File: config.mk
export PLATFORM = ihp-sg13g2
export DESIGN_NAME = bounce_multi
export DESIGN_NICKNAME = d
export VERILOG_FILES = /design/src/rtl/bounce_multi.sv
export SDC_FILE = /design/constraint.sdc
export NUM_CORES = 1
export LEC_CHECK = 0
export ABC_AREA = 1
export BUFFER_PORTS_ARGS = -buffer_cell sg13g2_buf_2
export CAP_MARGIN = 20
export CELL_PAD_IN_SITES_DETAIL_PLACEMENT = 0
export CELL_PAD_IN_SITES_GLOBAL_PLACEMENT = 1
export CORE_ASPECT_RATIO = 1.2
export CORE_MARGIN = 20
export CORE_UTILIZATION = 45
export DETAILED_ROUTE_END_ITERATION = 10
export PLACE_DENSITY_LB_ADDON = 0.1
export SLEW_MARGIN = 20
export SYNTH_ARGS = -nofsm -noshare
export SYNTH_HDL_FRONTEND = slang
export SYNTH_SLANG_ARGS = --single-unit
File: constraint.sdc
create_clock -name clk -period 1.17 [get_ports clk]
set_clock_uncertainty 0.05 [all_clocks]
set_input_delay 0.0585 -clock clk [delete_from_list [all_inputs] [get_ports clk]]
set_output_delay 0.0585 -clock clk [all_outputs]
set_load 0.01 [all_outputs]
File: src/rtl/bounce_multi.sv
// bounce_multi: per-channel run-length debouncer with registered rise/fall strobes and a settled flag.
// Each channel only updates its output after THRESH consecutive equal enabled samples.
module bounce_multi #(
    parameter int CHANNELS = 4,
    parameter int THRESH   = 8,
    parameter bit INIT     = 1'b0
) (
    input  logic                clk,
    input  logic                rst,
    input  logic                enable,
    input  logic [CHANNELS-1:0] line,
    output logic [CHANNELS-1:0] debounced,
    output logic [CHANNELS-1:0] rise,
    output logic [CHANNELS-1:0] fall,
    output logic [CHANNELS-1:0] settled
);
    localparam int CNT_W = $clog2(THRESH + 1);
    localparam logic [CNT_W-1:0] FULL = CNT_W'(THRESH);

    if (THRESH < 1 || THRESH > 255) begin : g_bad_thresh
        $error("bounce_multi: THRESH must be in 1..255");
    end

    genvar c;
    for (c = 0; c < CHANNELS; c++) begin : g_ch
        logic             val, deb, r, f, s, restart, hit;
        logic [CNT_W-1:0] cnt, n;
        assign restart = (cnt == '0) || (line[c] != val);
        // n is the run length this sample produces; it saturates so a long run keeps hitting
        assign n       = restart ? CNT_W'(1) : (cnt == FULL ? cnt : cnt + CNT_W'(1));
        assign hit     = (n == FULL);
        always_ff @(posedge clk or posedge rst) begin
            if (rst) begin
                val <= INIT;
                cnt <= '0;
                deb <= INIT;
                r   <= 1'b0;
                f   <= 1'b0;
                s   <= 1'b0;
            end else if (enable) begin
                val <= line[c];
                cnt <= n;
                r   <= hit && line[c] && !deb;
                f   <= hit && !line[c] && deb;
                if (hit) begin
                    deb <= line[c];
                    s   <= 1'b1;
                end
            end else begin
                cnt <= '0;
                r   <= 1'b0;
                f   <= 1'b0;
                s   <= 1'b0;
            end
        end
        assign debounced[c] = deb;
        assign rise[c]      = r;
        assign fall[c]      = f;
        assign settled[c]   = s;
    end
endmodule

-- After elaboration in Yosys (flattened, before gate mapping)
Cells that the tools add are included.
- input port bits: 7
- bits in registers: 36
- output and inout bits: 16
- word-level logic and storage cells: 108
- equality and inequality tests: 16
- multiplexer cells: 28
- reductions and logical operators: 36
- $add $sub $neg: 4
- operators by type and width (kind ; number):
    2-to-1 mux 4 bit ; 12
    equality test 4 bit (second input constant) ; 8
    adder 4 x 1 -> 4 bit (second input constant) ; 4
    logical AND 1 bit ; 16
    zero test 4 bit ; 4
    2-to-1 mux 1 bit ; 16
    zero test 1 bit ; 8
    != test 2 x 1 -> 1 bit (second input constant) ; 4
    AND reduction 2 bit ; 4
    logical OR 1 bit ; 4
    != test 1 bit ; 4

-- Depth between registers and ports, before layout
Gate-level depths: netlist of run 1.
- depth in word-level cells: 7
- mapped depth: 9
- gate-level depth less buffers: 9

-- Worst setup path before layout of run 1
No wires, ideal clock.
- kind: flip-flop to flip-flop
- start point: reg g_ch[3].cnt[1]
- end point: reg g_ch[3].r
- setup time: 122 ps
- buffers on the path: 0
- arrival time: 694 ps
- setup slack: 303 ps
- cell stages (with the launch flop): 7
- cells stage by stage: dfrbpq_1 -> nand2_1 -> xnor2_1 -> nand2_1 -> nor2_1 -> nand3_1 -> nor2_2
- cells in the longest elaborated chain, start to end: 7
- RTL lines (item ; RTL line ; text):
    start: declaration ; 27 ; logic [CNT_W-1:0] cnt, n;
    start signal: assignment ; 42 ; cnt <= n;
    adder 4 x 1 -> 4 bit (tied with other cells) ; 30 ; assign n = restart ? CNT_W'(1) : (cnt == FULL ? cnt : cnt + CNT_W'(1));
    2-to-1 mux 4 bit / logical OR 1 bit (equally long branches) ; 30, 28 ;
    2-to-1 mux 4 bit * ; 30 ;
    equality test 4 bit * ; 31 ; assign hit = (n == FULL);
    logical AND 1 bit * (2 in series) ; 43 ; r <= hit && line[c] && !deb;
    2-to-1 mux 1 bit * ; 40 ; end else if (enable) begin
    end signal: assignment ; 43 ;
    end: declaration ; 26 ; logic val, deb, r, f, s, restart, hit;
Every way passes the cells marked *; elsewhere a longest branch is shown, timed or not.
A chain may end at the register's enable or synchronous reset.

-- Worst setup path in the final report of run 1
- start point: in line[0]
- end point: reg g_ch[0].r
- cells in the longest elaborated chain, start to end: 7
- RTL lines (item ; RTL line ; text):
    start: declaration ; 11 ; input logic [CHANNELS-1:0] line,
    != test 1 bit ; 28 ; assign restart = (cnt == '0) || (line[c] != val);
    logical OR 1 bit ; 28 ;
    2-to-1 mux 4 bit ; 30 ;
    equality test 4 bit ; 31 ;
    logical AND 1 bit * (2 in series) ; 43 ;
    2-to-1 mux 1 bit * ; 40 ;
    end signal: assignment ; 43 ;
    end: declaration ; 26 ;
Marks and branches as above.

==> results of run 1 <==
Yosys cell counts (all sizes together):
master  count  area, um2
a21o        2       25.4
a21oi       4       36.3
and2        1       9.07
buf        18        132
dfrbpq     36       1760
inv        19        103
mux2        3       56.2
nand2      35        261
nand2b      4       36.3
nand3      12        109
nand3b      2       25.4
nor2       31        240
nor2b       4       36.3
nor3        7       63.5
o21ai       4       36.3
xnor2       8        116
xor2        1       14.5
what timing repair did:
action | in CTS | in global routing
hold buffers | 4 | 0
endpoints found under the hold margin | 8 | 0
setup endpoints to repair | 0 | 0
setup buffers | 0 | 0
worst min path at each step:
stage / slack, ns / startpoint / to
floorplan: 0.07 / line[0] / g_ch[0].f$_DFF_PP0_
global placement: 0.16 / line[1] / g_ch[1].f$_DFF_PP0_
detailed placement: 0.16 / line[1] / g_ch[1].f$_DFF_PP0_
CTS: 0.05 / enable / g_ch[1].cnt[3]$_DFF_PP0_
global route: 0.05 / enable / g_ch[1].cnt[3]$_DFF_PP0_
finish: 0.05 / enable / g_ch[1].cnt[3]$_DFF_PP0_
report_power, final:
group / switching (mW) / internal (mW)
clock: 0.279 / 0.292
sequential: 0.0195 / 1.70
combinational: 0.0901 / 0.0643
final cells by class:
type	count	area, um2
sequential	36	1760
clock inverter	4	21.8
clock buffer	9	131
timing repair buffer	33	316
inverter	19	103
fill	384	3110
multi-input combinational	118	1070
per-layer routing:
| metal | vias to the layer above | share of wire [%] |
|---|---|---|
| Metal1 | 667 | - |
| Metal2 | 531 | 57 |
| Metal3 | 14 | 42 |
| Metal4 | 0 | 1.3 |
| Metal5 | - | 0 |
flip-flops by register name, indices dropped and copies added, names as in the netlist:
| name | count |
|---|---|
| g_ch.cnt | 16 |
| g_ch.deb | 4 |
| g_ch.f | 4 |
| g_ch.r | 4 |
| g_ch.s | 4 |
| g_ch.val | 4 |
worst reg2reg max path: stages (launching register included):
cell and delay [ns]:
dfrbpq_1 0.20, nand2_1 0.13, xnor2_1 0.14, nand2_1 0.09
nor2_1 0.10, nand2_2 0.08, nor3_1 0.10
cell families (layout without fill, tap and decap cells):
family	after synthesis	count (layout)	synth area share, %
AO/OA/AOI/OAI	10	10	3.20
multiplexers	3	3	1.84
flip-flops	36	36	57.5
XOR/XNOR	9	9	4.26
buffers and inverters	37	65	7.70
AND/OR/NAND/NOR	96	96	25.5
==> flow_metrics.env, run 1 <==
export IMPL_crit_arrival_ns=1.11
export IMPL_worst_path_buf_inv=2
export IMPL_r2r_cells=6
export IMPL_p_total_mw=2.45
export IMPL_area_delta_synth_final_pct=11.0
export IMPL_r2r_start="g_ch[3].cnt[1]$_DFF_PP0_"
export IMPL_setup_viol=0
export IMPL_synth_area_mm2=0.00306
export IMPL_ioPinCount=23
export IMPL_ys_seq_area_share_pct=57.5
export IMPL_path_delay_family="buffers and inverters"
export IMPL_grt_pass1_wl_um=7580
export IMPL_metal2_usage_pct=12.7
export IMPL_path_depth=7
export IMPL_placementRows=23
export IMPL_dp_hpwl_um=3510
export IMPL_clock_sinks=36
export IMPL_dr_first_iter_drc_count=41
export IMPL_worstMarginPinSlew_ns=0.230
export IMPL_clk_pin_slew_ns=0.04
export IMPL_ys_types=21
export IMPL_utilization_pct=52.2
export IMPL_die_area_mm2=0.0150
export IMPL_routabilityCongestion=0.498
export IMPL_rsz0062_at_grt="no"
export IMPL_n_antenna_cell=0
export IMPL_use_metal3_pct=6.64
export IMPL_insertion_delay_ns=0.22
export IMPL_place_ws_ns=0.167
export IMPL_synthCells=191
export IMPL_min_path_type="input port to flop"
export IMPL_cp_startpoint="line[0]"
export IMPL_fp_coreArea_mm2=0.00651
export IMPL_crit_path_top_delay_cell="dlygate4sd3_1"
export IMPL_final_common_cell="dfrbpq_1"
export IMPL_max_vdd_ir_drop_mv=5.23
export IMPL_initial_core_util_pct=47.1
export IMPL_fin_cells=219
export IMPL_n_tap_cell=0
export IMPL_worstSetupEndpointType="flop"
export IMPL_critPathLaunchType="input port"
export IMPL_root_buffer="buf_4"
export IMPL_max_clock_path_buffers=2
export IMPL_drive_gt1_share_pct=17.4
export IMPL_slew_headroom_pct=90.8
export IMPL_synth_seq_cells=36
export IMPL_syn_avg_cell_area_um2=16.0
export IMPL_die_x_um=115
export IMPL_path_cells="dlygate4sd3_1, buf_2, xnor2_1, nand3_1, nor2_2, nand3_1, nor2_1"
export IMPL_portBuffers=22
export IMPL_synth_nets=198
export IMPL_placed_cells=202
export IMPL_grt_pass1_vias=1272
export IMPL_reg2reg_slack_ns=0.14
export IMPL_route_metal4_wl_um=61
export IMPL_r2r_end="g_ch[3].f$_DFF_PP0_"
export IMPL_status="completed"
export IMPL_drt_pass1_iter_count=4
export IMPL_slowest_delay_ns=0.36
export IMPL_antenna_found_initial=0
export IMPL_dpl_cell_area_mm2=0.00318
export IMPL_top_usage_layer="Metal2"
export IMPL_ant_nets=0
export IMPL_cp_max_fo=4
export IMPL_overflow=0
export IMPL_cts_inserted_buffers=9
export IMPL_metal4_usage_pct=0
export IMPL_period_share_pct=90.5
export IMPL_vias=1212
export IMPL_cap_violations=0
export IMPL_hold_slack_ns=0.0508
export IMPL_hold_depth=3
export IMPL_routed_wl_um=4650
export IMPL_layout_common_cells="36 x dfrbpq_1, 33 x nand2_1, 27 x nor2_1, 23 x inv_1, 22 x buf_2"
export IMPL_htreeDepth=3
export IMPL_fmax_mhz=945
export IMPL_wl_per_cell_um=21.2
export IMPL_finalSetupTns_ns=0
export IMPL_grt_max_degree=9
export IMPL_period_minus_slack_ns=1.06
export IMPL_drc=0
export IMPL_die_h_um=130
export IMPL_yosys_warnings=1
export IMPL_num_nets_final=224
export IMPL_metal3_length_um=1940
export IMPL_final_area_mm2=0.00340
export IMPL_cpMostUsedCell="nand3_1"
export IMPL_cts_resized=0
export IMPL_hold_violations=0
export IMPL_crit_required_ns=1.22
export IMPL_grt_total_usage_pct=4.63
export IMPL_leakage_nw=208
export IMPL_power_density_mw_per_mm2=719
export IMPL_drv_fanout=0
export IMPL_tritoncts="built"
export IMPL_layout_setup_ws_ns=0.111
export IMPL_crit_type="input port to flop"
export IMPL_worstSetupEndpoint="g_ch[0].r$_DFF_PP0_"
export IMPL_vias_per_cell=5.53
export IMPL_slew_violations=0
export IMPL_wl_metal2_um=2650
No activity file was read; power rests on OpenSTA's default activity.
==> inputs of run 2 (changes only) <==
- ABC_CLOCK_PERIOD_IN_PS: not set -> 1170
- SETUP_SLACK_MARGIN: not set -> 0.15
==> run 2 against run 1 <==
  * Die area is the same
  * Non-clock buffer count increased by 9
  * First-iteration DRC count increased by 100%
  * Largest power group unchanged
  * Global-route usage is 0.094 points higher
  * Final cell count increased by 4.1%
  * Cell area rose by 4.0%
  * Combinational power rose by 15%
  * Critical endpoint is now g_ch[1].r$_DFF_PP0_
  * Flip-flop and latch count unchanged
  * Highest routed layer unchanged
  * Setup slack gained 0.059 ns
==> flow_metrics.env, run 2 (synthesis results as in run 1) <==
export IMPL_slew_violations=0
export IMPL_tritoncts="built"
export IMPL_dr_first_iter_drc_count=84
export IMPL_worstHoldEndpoint="g_ch[0].val$_DFFE_PP0P_"
export IMPL_path_cells="dlygate4sd3_1, buf_2, xnor2_1, nor2b_1, nor2_2, nand3_1, nor2_1"
export IMPL_power_switching_uw=400
export IMPL_die_x_um=115
export IMPL_die_area_mm2=0.0150
export IMPL_r2r_cells=8
export IMPL_rsz0062_at_grt="yes"
export IMPL_wl_per_cell_um=21.4
export IMPL_worstMarginPinSlew_ns=0.224
export IMPL_root_buffer="buf_4"
export IMPL_critPathLaunchType="input port"
export IMPL_overflow=0
export IMPL_antenna_found_initial=0
export IMPL_grt_pass1_vias=1293
export IMPL_insertion_delay_ns=0.22
export IMPL_crit_path_top_delay_cell="dlygate4sd3_1"
export IMPL_r2r_start="g_ch[0].cnt[1]$_DFF_PP0_"
export IMPL_slowest_delay_ns=0.36
export IMPL_initial_core_util_pct=47.1
export IMPL_power_frac_comb_pct=7.2
export IMPL_crit_required_ns=1.22
export IMPL_cap_violations=0
export IMPL_final_common_cell="dfrbpq_1"
export IMPL_wl_metal2_um=2830
export IMPL_p_int_mw=2.07
export IMPL_period_share_pct=85.4
export IMPL_place_ws_ns=0.167
export IMPL_fp_coreArea_mm2=0.00651
export IMPL_grt_pass1_wl_um=7730
export IMPL_n_antenna_cell=0
export IMPL_routed_wl_um=4870
export IMPL_vias=1260
export IMPL_path_delay_family="buffers and inverters"
export IMPL_ant_nets=0
export IMPL_status="completed"
export IMPL_max_vdd_ir_drop_mv=4.09
export IMPL_hold_depth=2
export IMPL_die_h_um=130
export IMPL_r2r_end="g_ch[0].r$_DFF_PP0_"
export IMPL_fill_cells=381
export IMPL_crit_type="input port to flop"
export IMPL_grt_total_usage_pct=4.72
export IMPL_routabilityCongestion=0.498
export IMPL_min_path_type="input port to flop"
export IMPL_largest_reg_flops=16
export IMPL_ioPinCount=23
export IMPL_setup_viol=0
export IMPL_period_minus_slack_ns=1.00
export IMPL_hp_start="line[0]"
export IMPL_n_tap_cell=0
export IMPL_reg2reg_slack_ns=0.21
export IMPL_clkPwrFrac_pct=23.0
export IMPL_worstSetupEndpointType="flop"
export IMPL_drive_gt1_share_pct=23.7
export IMPL_num_nets_final=233
export IMPL_crit_arrival_ns=1.05
export IMPL_drt_pass1_iter_count=4
export IMPL_grt_max_degree=9
export IMPL_vias_per_cell=5.53
export IMPL_layout_setup_ws_ns=0.170
export IMPL_clock_sinks=36
export IMPL_leakage_nw=200
export IMPL_regMostFlops="g_ch.cnt"
export IMPL_p_total_mw=2.47
export IMPL_drv_fanout=0
export IMPL_power_density_mw_per_mm2=699
export IMPL_cp_max_fo=4
export IMPL_metal3_length_um=1970
export IMPL_cts_inserted_buffers=9
export IMPL_portBuffers=22
export IMPL_area_delta_synth_final_pct=15.4
export IMPL_placementRows=23
export IMPL_drc=0
export IMPL_hold_violations=0
export IMPL_htreeDepth=3
export IMPL_power_frac_seq_pct=69.8
export IMPL_max_clock_path_buffers=2
export IMPL_clk_pin_slew_ns=0.04
export IMPL_switching_share_pct=16.2
export IMPL_dp_hpwl_um=3510
export IMPL_fmax_mhz=1000
export IMPL_worst_path_buf_inv=2
export IMPL_route_metal4_wl_um=73
export IMPL_slew_headroom_pct=91.1
export IMPL_finalSetupTns_ns=0
export IMPL_layout_common_cells="31 x dfrbpq_1, 27 x nand2_1, 23 x nor2_1, 23 x inv_1, 22 x buf_2"
==> run 2: cell types whose count changed in the layout (fill, tap and decap cells not counted) <==
cell           before  now
buf_1               7   14
nand2_1            33   27
nand2_2             2    8
dfrbpq_1           36   31
dfrbpq_2            0    5
nor2_1             27   23
nor2_2              4    8
dlygate4sd3_1       4    6
nor3_1              7    6
nor3_2              0    1
==> run 2: worst max-delay path by stage <==
stage	startpoint	endpoint	slack, ns	cells past startpoint
after detailed placement	g_ch[3].cnt[1]$_DFF_PP0_	g_ch[3].deb$_DFFE_PP0P_	0.17	8
after floorplan	rst	g_ch[0].cnt[0]$_DFF_PP0_	0.23	1
final	line[1]	g_ch[1].r$_DFF_PP0_	0.17	7
after CTS	line[1]	g_ch[1].f$_DFF_PP0_	0.17	8
after global routing	g_ch[1].cnt[1]$_DFF_PP0_	g_ch[1].r$_DFF_PP0_	0.11	7
after global placement	g_ch[3].cnt[1]$_DFF_PP0_	g_ch[3].r$_DFF_PP0_	0.21	6
==> run 2: routing by layer <==
metal,part of all wire [%],GRT usage (%),vias up
Metal1,-,-,687
Metal2,58,12.9,558
Metal3,40,6.80,15
Metal4,1.5,0,0
Metal5,0,0,-
==> run 2: layout make-up <==
cell class / instances / area, um2 / share of cell area (%)
flip-flops and latches: 36 / 1770 / 50.1
multi-input cells: 118 / 1110 / 31.3
repair buffers: 42 / 399 / 11.3
clock buffers: 9 / 131 / 3.69
inverters: 19 / 103 / 2.92
clock inverters: 4 / 21.8 / 0.616
==> run 2: per-stage QoR <==
stage	hold WS [ns]	instance area (um2)	utilization (%)	std cells
after floorplan	0.0672	3060	-	191
after global placement	0.159	3180	48.9	202
after detailed placement	0.160	3180	48.9	202
after CTS	0.00474	3440	52.8	221
after global routing	0.000898	3540	54.3	228
final	0.0152	3540	54.3	228
==> run 2: what timing repair did <==
action	4_1_cts	5_1_grt
hold buffers	6	0
endpoints found under the setup margin	3	13
pin swaps	1	17
hold endpoints to repair	8	0
resized for setup	1	15
setup buffers	0	7
==> run 2: power groups by stage <==
| stage | sequential [mW] | clock [mW] | combinational (mW) |
|---|---|---|---|
| after floorplan | 1.74 | 0 | 0.109 |
| after global placement | 1.74 | 0 | 0.144 |
| after detailed placement | 1.74 | 0 | 0.148 |
| after CTS | 1.72 | 0.596 | 0.161 |
| after global routing | 1.73 | 0.640 | 0.198 |
| final | 1.73 | 0.569 | 0.177 |
==> inputs of run 3 (changes only) <==
- PLACE_DENSITY: not set -> 0.91
- PLACE_DENSITY_LB_ADDON: 0.1 -> not set
==> run 3 against run 2 <==
  * Global-route usage fell by 0.48 points
  * Largest cell class unchanged
  * Flip-flop and latch count unchanged
  * Via count decreased by 4.8%
  * Total power fell by 0.16%
  * Setup slack better by 0.011 ns
  * First-iteration DRC count is 49% lower
  * Clock power up 1%
  * Sequential power about the same
  * Worst hold slack improved by 0.034 ns
  * Die area unchanged
==> flow_metrics.env, run 3 (synthesis results as in run 1) <==
export IMPL_grt_pass1_wl_um=6900
export IMPL_slew_violations=0
export IMPL_path_cells="dlygate4sd3_1, buf_2, xnor2_1, nand2_1, nor2_1, nor2_2, nand2_2, nand2_1, nand2_1"
export IMPL_die_x_um=115
export IMPL_regMostFlops="g_ch.cnt"
export IMPL_grt_max_degree=9
export IMPL_clock_sinks=36
export IMPL_grt_pass1_vias=1168
export IMPL_grt_total_usage_pct=4.24
export IMPL_ioPinCount=23
export IMPL_routabilityCongestion=0.497
export IMPL_hp_start="enable"
export IMPL_drc=0
export IMPL_worst_path_buf_inv=2
export IMPL_fmax_mhz=1010
export IMPL_worstHoldEndpoint="g_ch[1].cnt[3]$_DFF_PP0_"
export IMPL_area_delta_synth_final_pct=15.0
export IMPL_cp_max_fo=4
export IMPL_worstSetupEndpointType="flop"
export IMPL_hold_depth=3
export IMPL_worstMarginPinSlew_ns=0.175
export IMPL_n_antenna_cell=0
export IMPL_min_path_type="input port to flop"
export IMPL_die_h_um=130
export IMPL_critPathLaunchType="input port"
export IMPL_layout_common_cells="33 x dfrbpq_1, 31 x nand2_1, 24 x nor2_1, 23 x inv_1, 23 x buf_2"
export IMPL_period_share_pct=84.5
export IMPL_leakage_nw=204
export IMPL_antenna_found_initial=0
export IMPL_drive_gt1_share_pct=21.0
export IMPL_finalSetupTns_ns=0
export IMPL_tritoncts="built"
export IMPL_clk_pin_slew_ns=0.04
export IMPL_cts_inserted_buffers=9
export IMPL_overflow=0
export IMPL_portBuffers=22
export IMPL_vias=1199
export IMPL_htreeDepth=3
export IMPL_power_density_mw_per_mm2=701
export IMPL_largest_reg_flops=16
export IMPL_placementRows=23
export IMPL_final_common_cell="dfrbpq_1"
export IMPL_root_buffer="buf_4"
export IMPL_max_clock_path_buffers=2
export IMPL_period_minus_slack_ns=0.988
export IMPL_routed_wl_um=4410
export IMPL_die_area_mm2=0.0150
export IMPL_path_delay_family="buffers and inverters"
export IMPL_slew_headroom_pct=93.0
export IMPL_rsz0062_at_grt="yes"
export IMPL_setup_viol=0
export IMPL_crit_required_ns=1.23
export IMPL_placed_cells=205
export IMPL_cpMostUsedCell="nand2_1"
export IMPL_crit_path_top_delay_cell="dlygate4sd3_1"
export IMPL_n_tap_cell=0
export IMPL_insertion_delay_ns=0.23
export IMPL_ant_nets=0
export IMPL_r2r_cells=5
export IMPL_route_metal4_wl_um=70
export IMPL_wl_metal2_um=2570
export IMPL_initial_core_util_pct=47.1
export IMPL_crit_type="input port to flop"
export IMPL_wl_per_cell_um=19.2
export IMPL_fp_coreArea_mm2=0.00651
export IMPL_drv_fanout=0
export IMPL_dr_first_iter_drc_count=43
export IMPL_crit_arrival_ns=1.04
export IMPL_cap_violations=0
export IMPL_r2r_start="g_ch[0].val$_DFFE_PP0P_"
export IMPL_reg2reg_slack_ns=0.20
export IMPL_max_vdd_ir_drop_mv=5.24
export IMPL_num_nets_final=234
export IMPL_status="completed"
export IMPL_metal3_length_um=1760
export IMPL_dp_hpwl_um=3280
export IMPL_fin_cells=229
export IMPL_slowest_delay_ns=0.36
export IMPL_hold_violations=0
export IMPL_drt_pass1_iter_count=4
export IMPL_r2r_end="g_ch[0].r$_DFF_PP0_"
export IMPL_vias_per_cell=5.24
[run 3: cell type report]
| cell class | count | area, um2 |
|---|---|---|
| fillers | 368 | 2990 |
| flip-flops and latches | 36 | 1770 |
| multi-input cells | 118 | 1090 |
| repair buffers | 43 | 408 |
| clock buffers | 9 | 131 |
| inverters | 19 | 103 |
| clock inverters | 4 | 21.8 |
[run 3: worst max path at each step]
stage / to / slack (ns) / cells after the start / start
final: g_ch[1].deb$_DFFE_PP0P_ / 0.18 / 9 / line[1]
after global routing: g_ch[3].deb$_DFFE_PP0P_ / 0.13 / 5 / g_ch[3].val$_DFFE_PP0P_
after CTS: g_ch[3].r$_DFF_PP0_ / 0.15 / 6 / g_ch[3].cnt[1]$_DFF_PP0_
after detailed placement: g_ch[3].f$_DFF_PP0_ / 0.17 / 6 / g_ch[3].cnt[1]$_DFF_PP0_
after global placement: g_ch[3].f$_DFF_PP0_ / 0.17 / 6 / g_ch[3].cnt[1]$_DFF_PP0_
after floorplan: g_ch[0].cnt[0]$_DFF_PP0_ / 0.23 / 1 / rst
[run 3: worst register-to-register path, stage by stage (launching register included)]
cell	delay [ns]
dfrbpq_2	0.19
xnor2_1	0.14
nand3_1	0.15
nor2_2	0.11
nand3_1	0.13
nor2_1	0.08
[run 3: routing by layer]
metal	global-route usage (%)	part of all wire (%)	vias up
Metal1	-	-	683
Metal2	12.3	58	502
Metal3	5.59	40	14
Metal4	0	1.6	0
Metal5	0	0	-
[run 3: power by group]
group          internal (mW)  switching, mW  total (mW)
combinational         0.0754         0.0939       0.169
clock                  0.292          0.284       0.576
sequential              1.70         0.0192        1.72
total                   2.07          0.398        2.47
[run 3: metrics by stage]
step | hold slack, ns | setup slack (ns) | total power [mW] | area (um2) | utilization [%]
floorplan | 0.0672 | 0.228 | 1.84 | 3060 | -
global placement | 0.158 | 0.170 | 1.88 | 3210 | 49.2
detailed placement | 0.160 | 0.171 | 1.89 | 3210 | 49.2
CTS | 0.00352 | 0.151 | 2.46 | 3420 | 52.6
global route | 0.0461 | 0.129 | 2.55 | 3520 | 54.1
finish | 0.0489 | 0.182 | 2.47 | 3520 | 54.1
[run 3: timing repair]
action | CTS | global route
hold endpoints to repair | 8 | 2
hold buffers | 4 | 2
setup endpoints to repair | 0 | 9
resized for setup | 0 | 9
setup buffers | 0 | 5
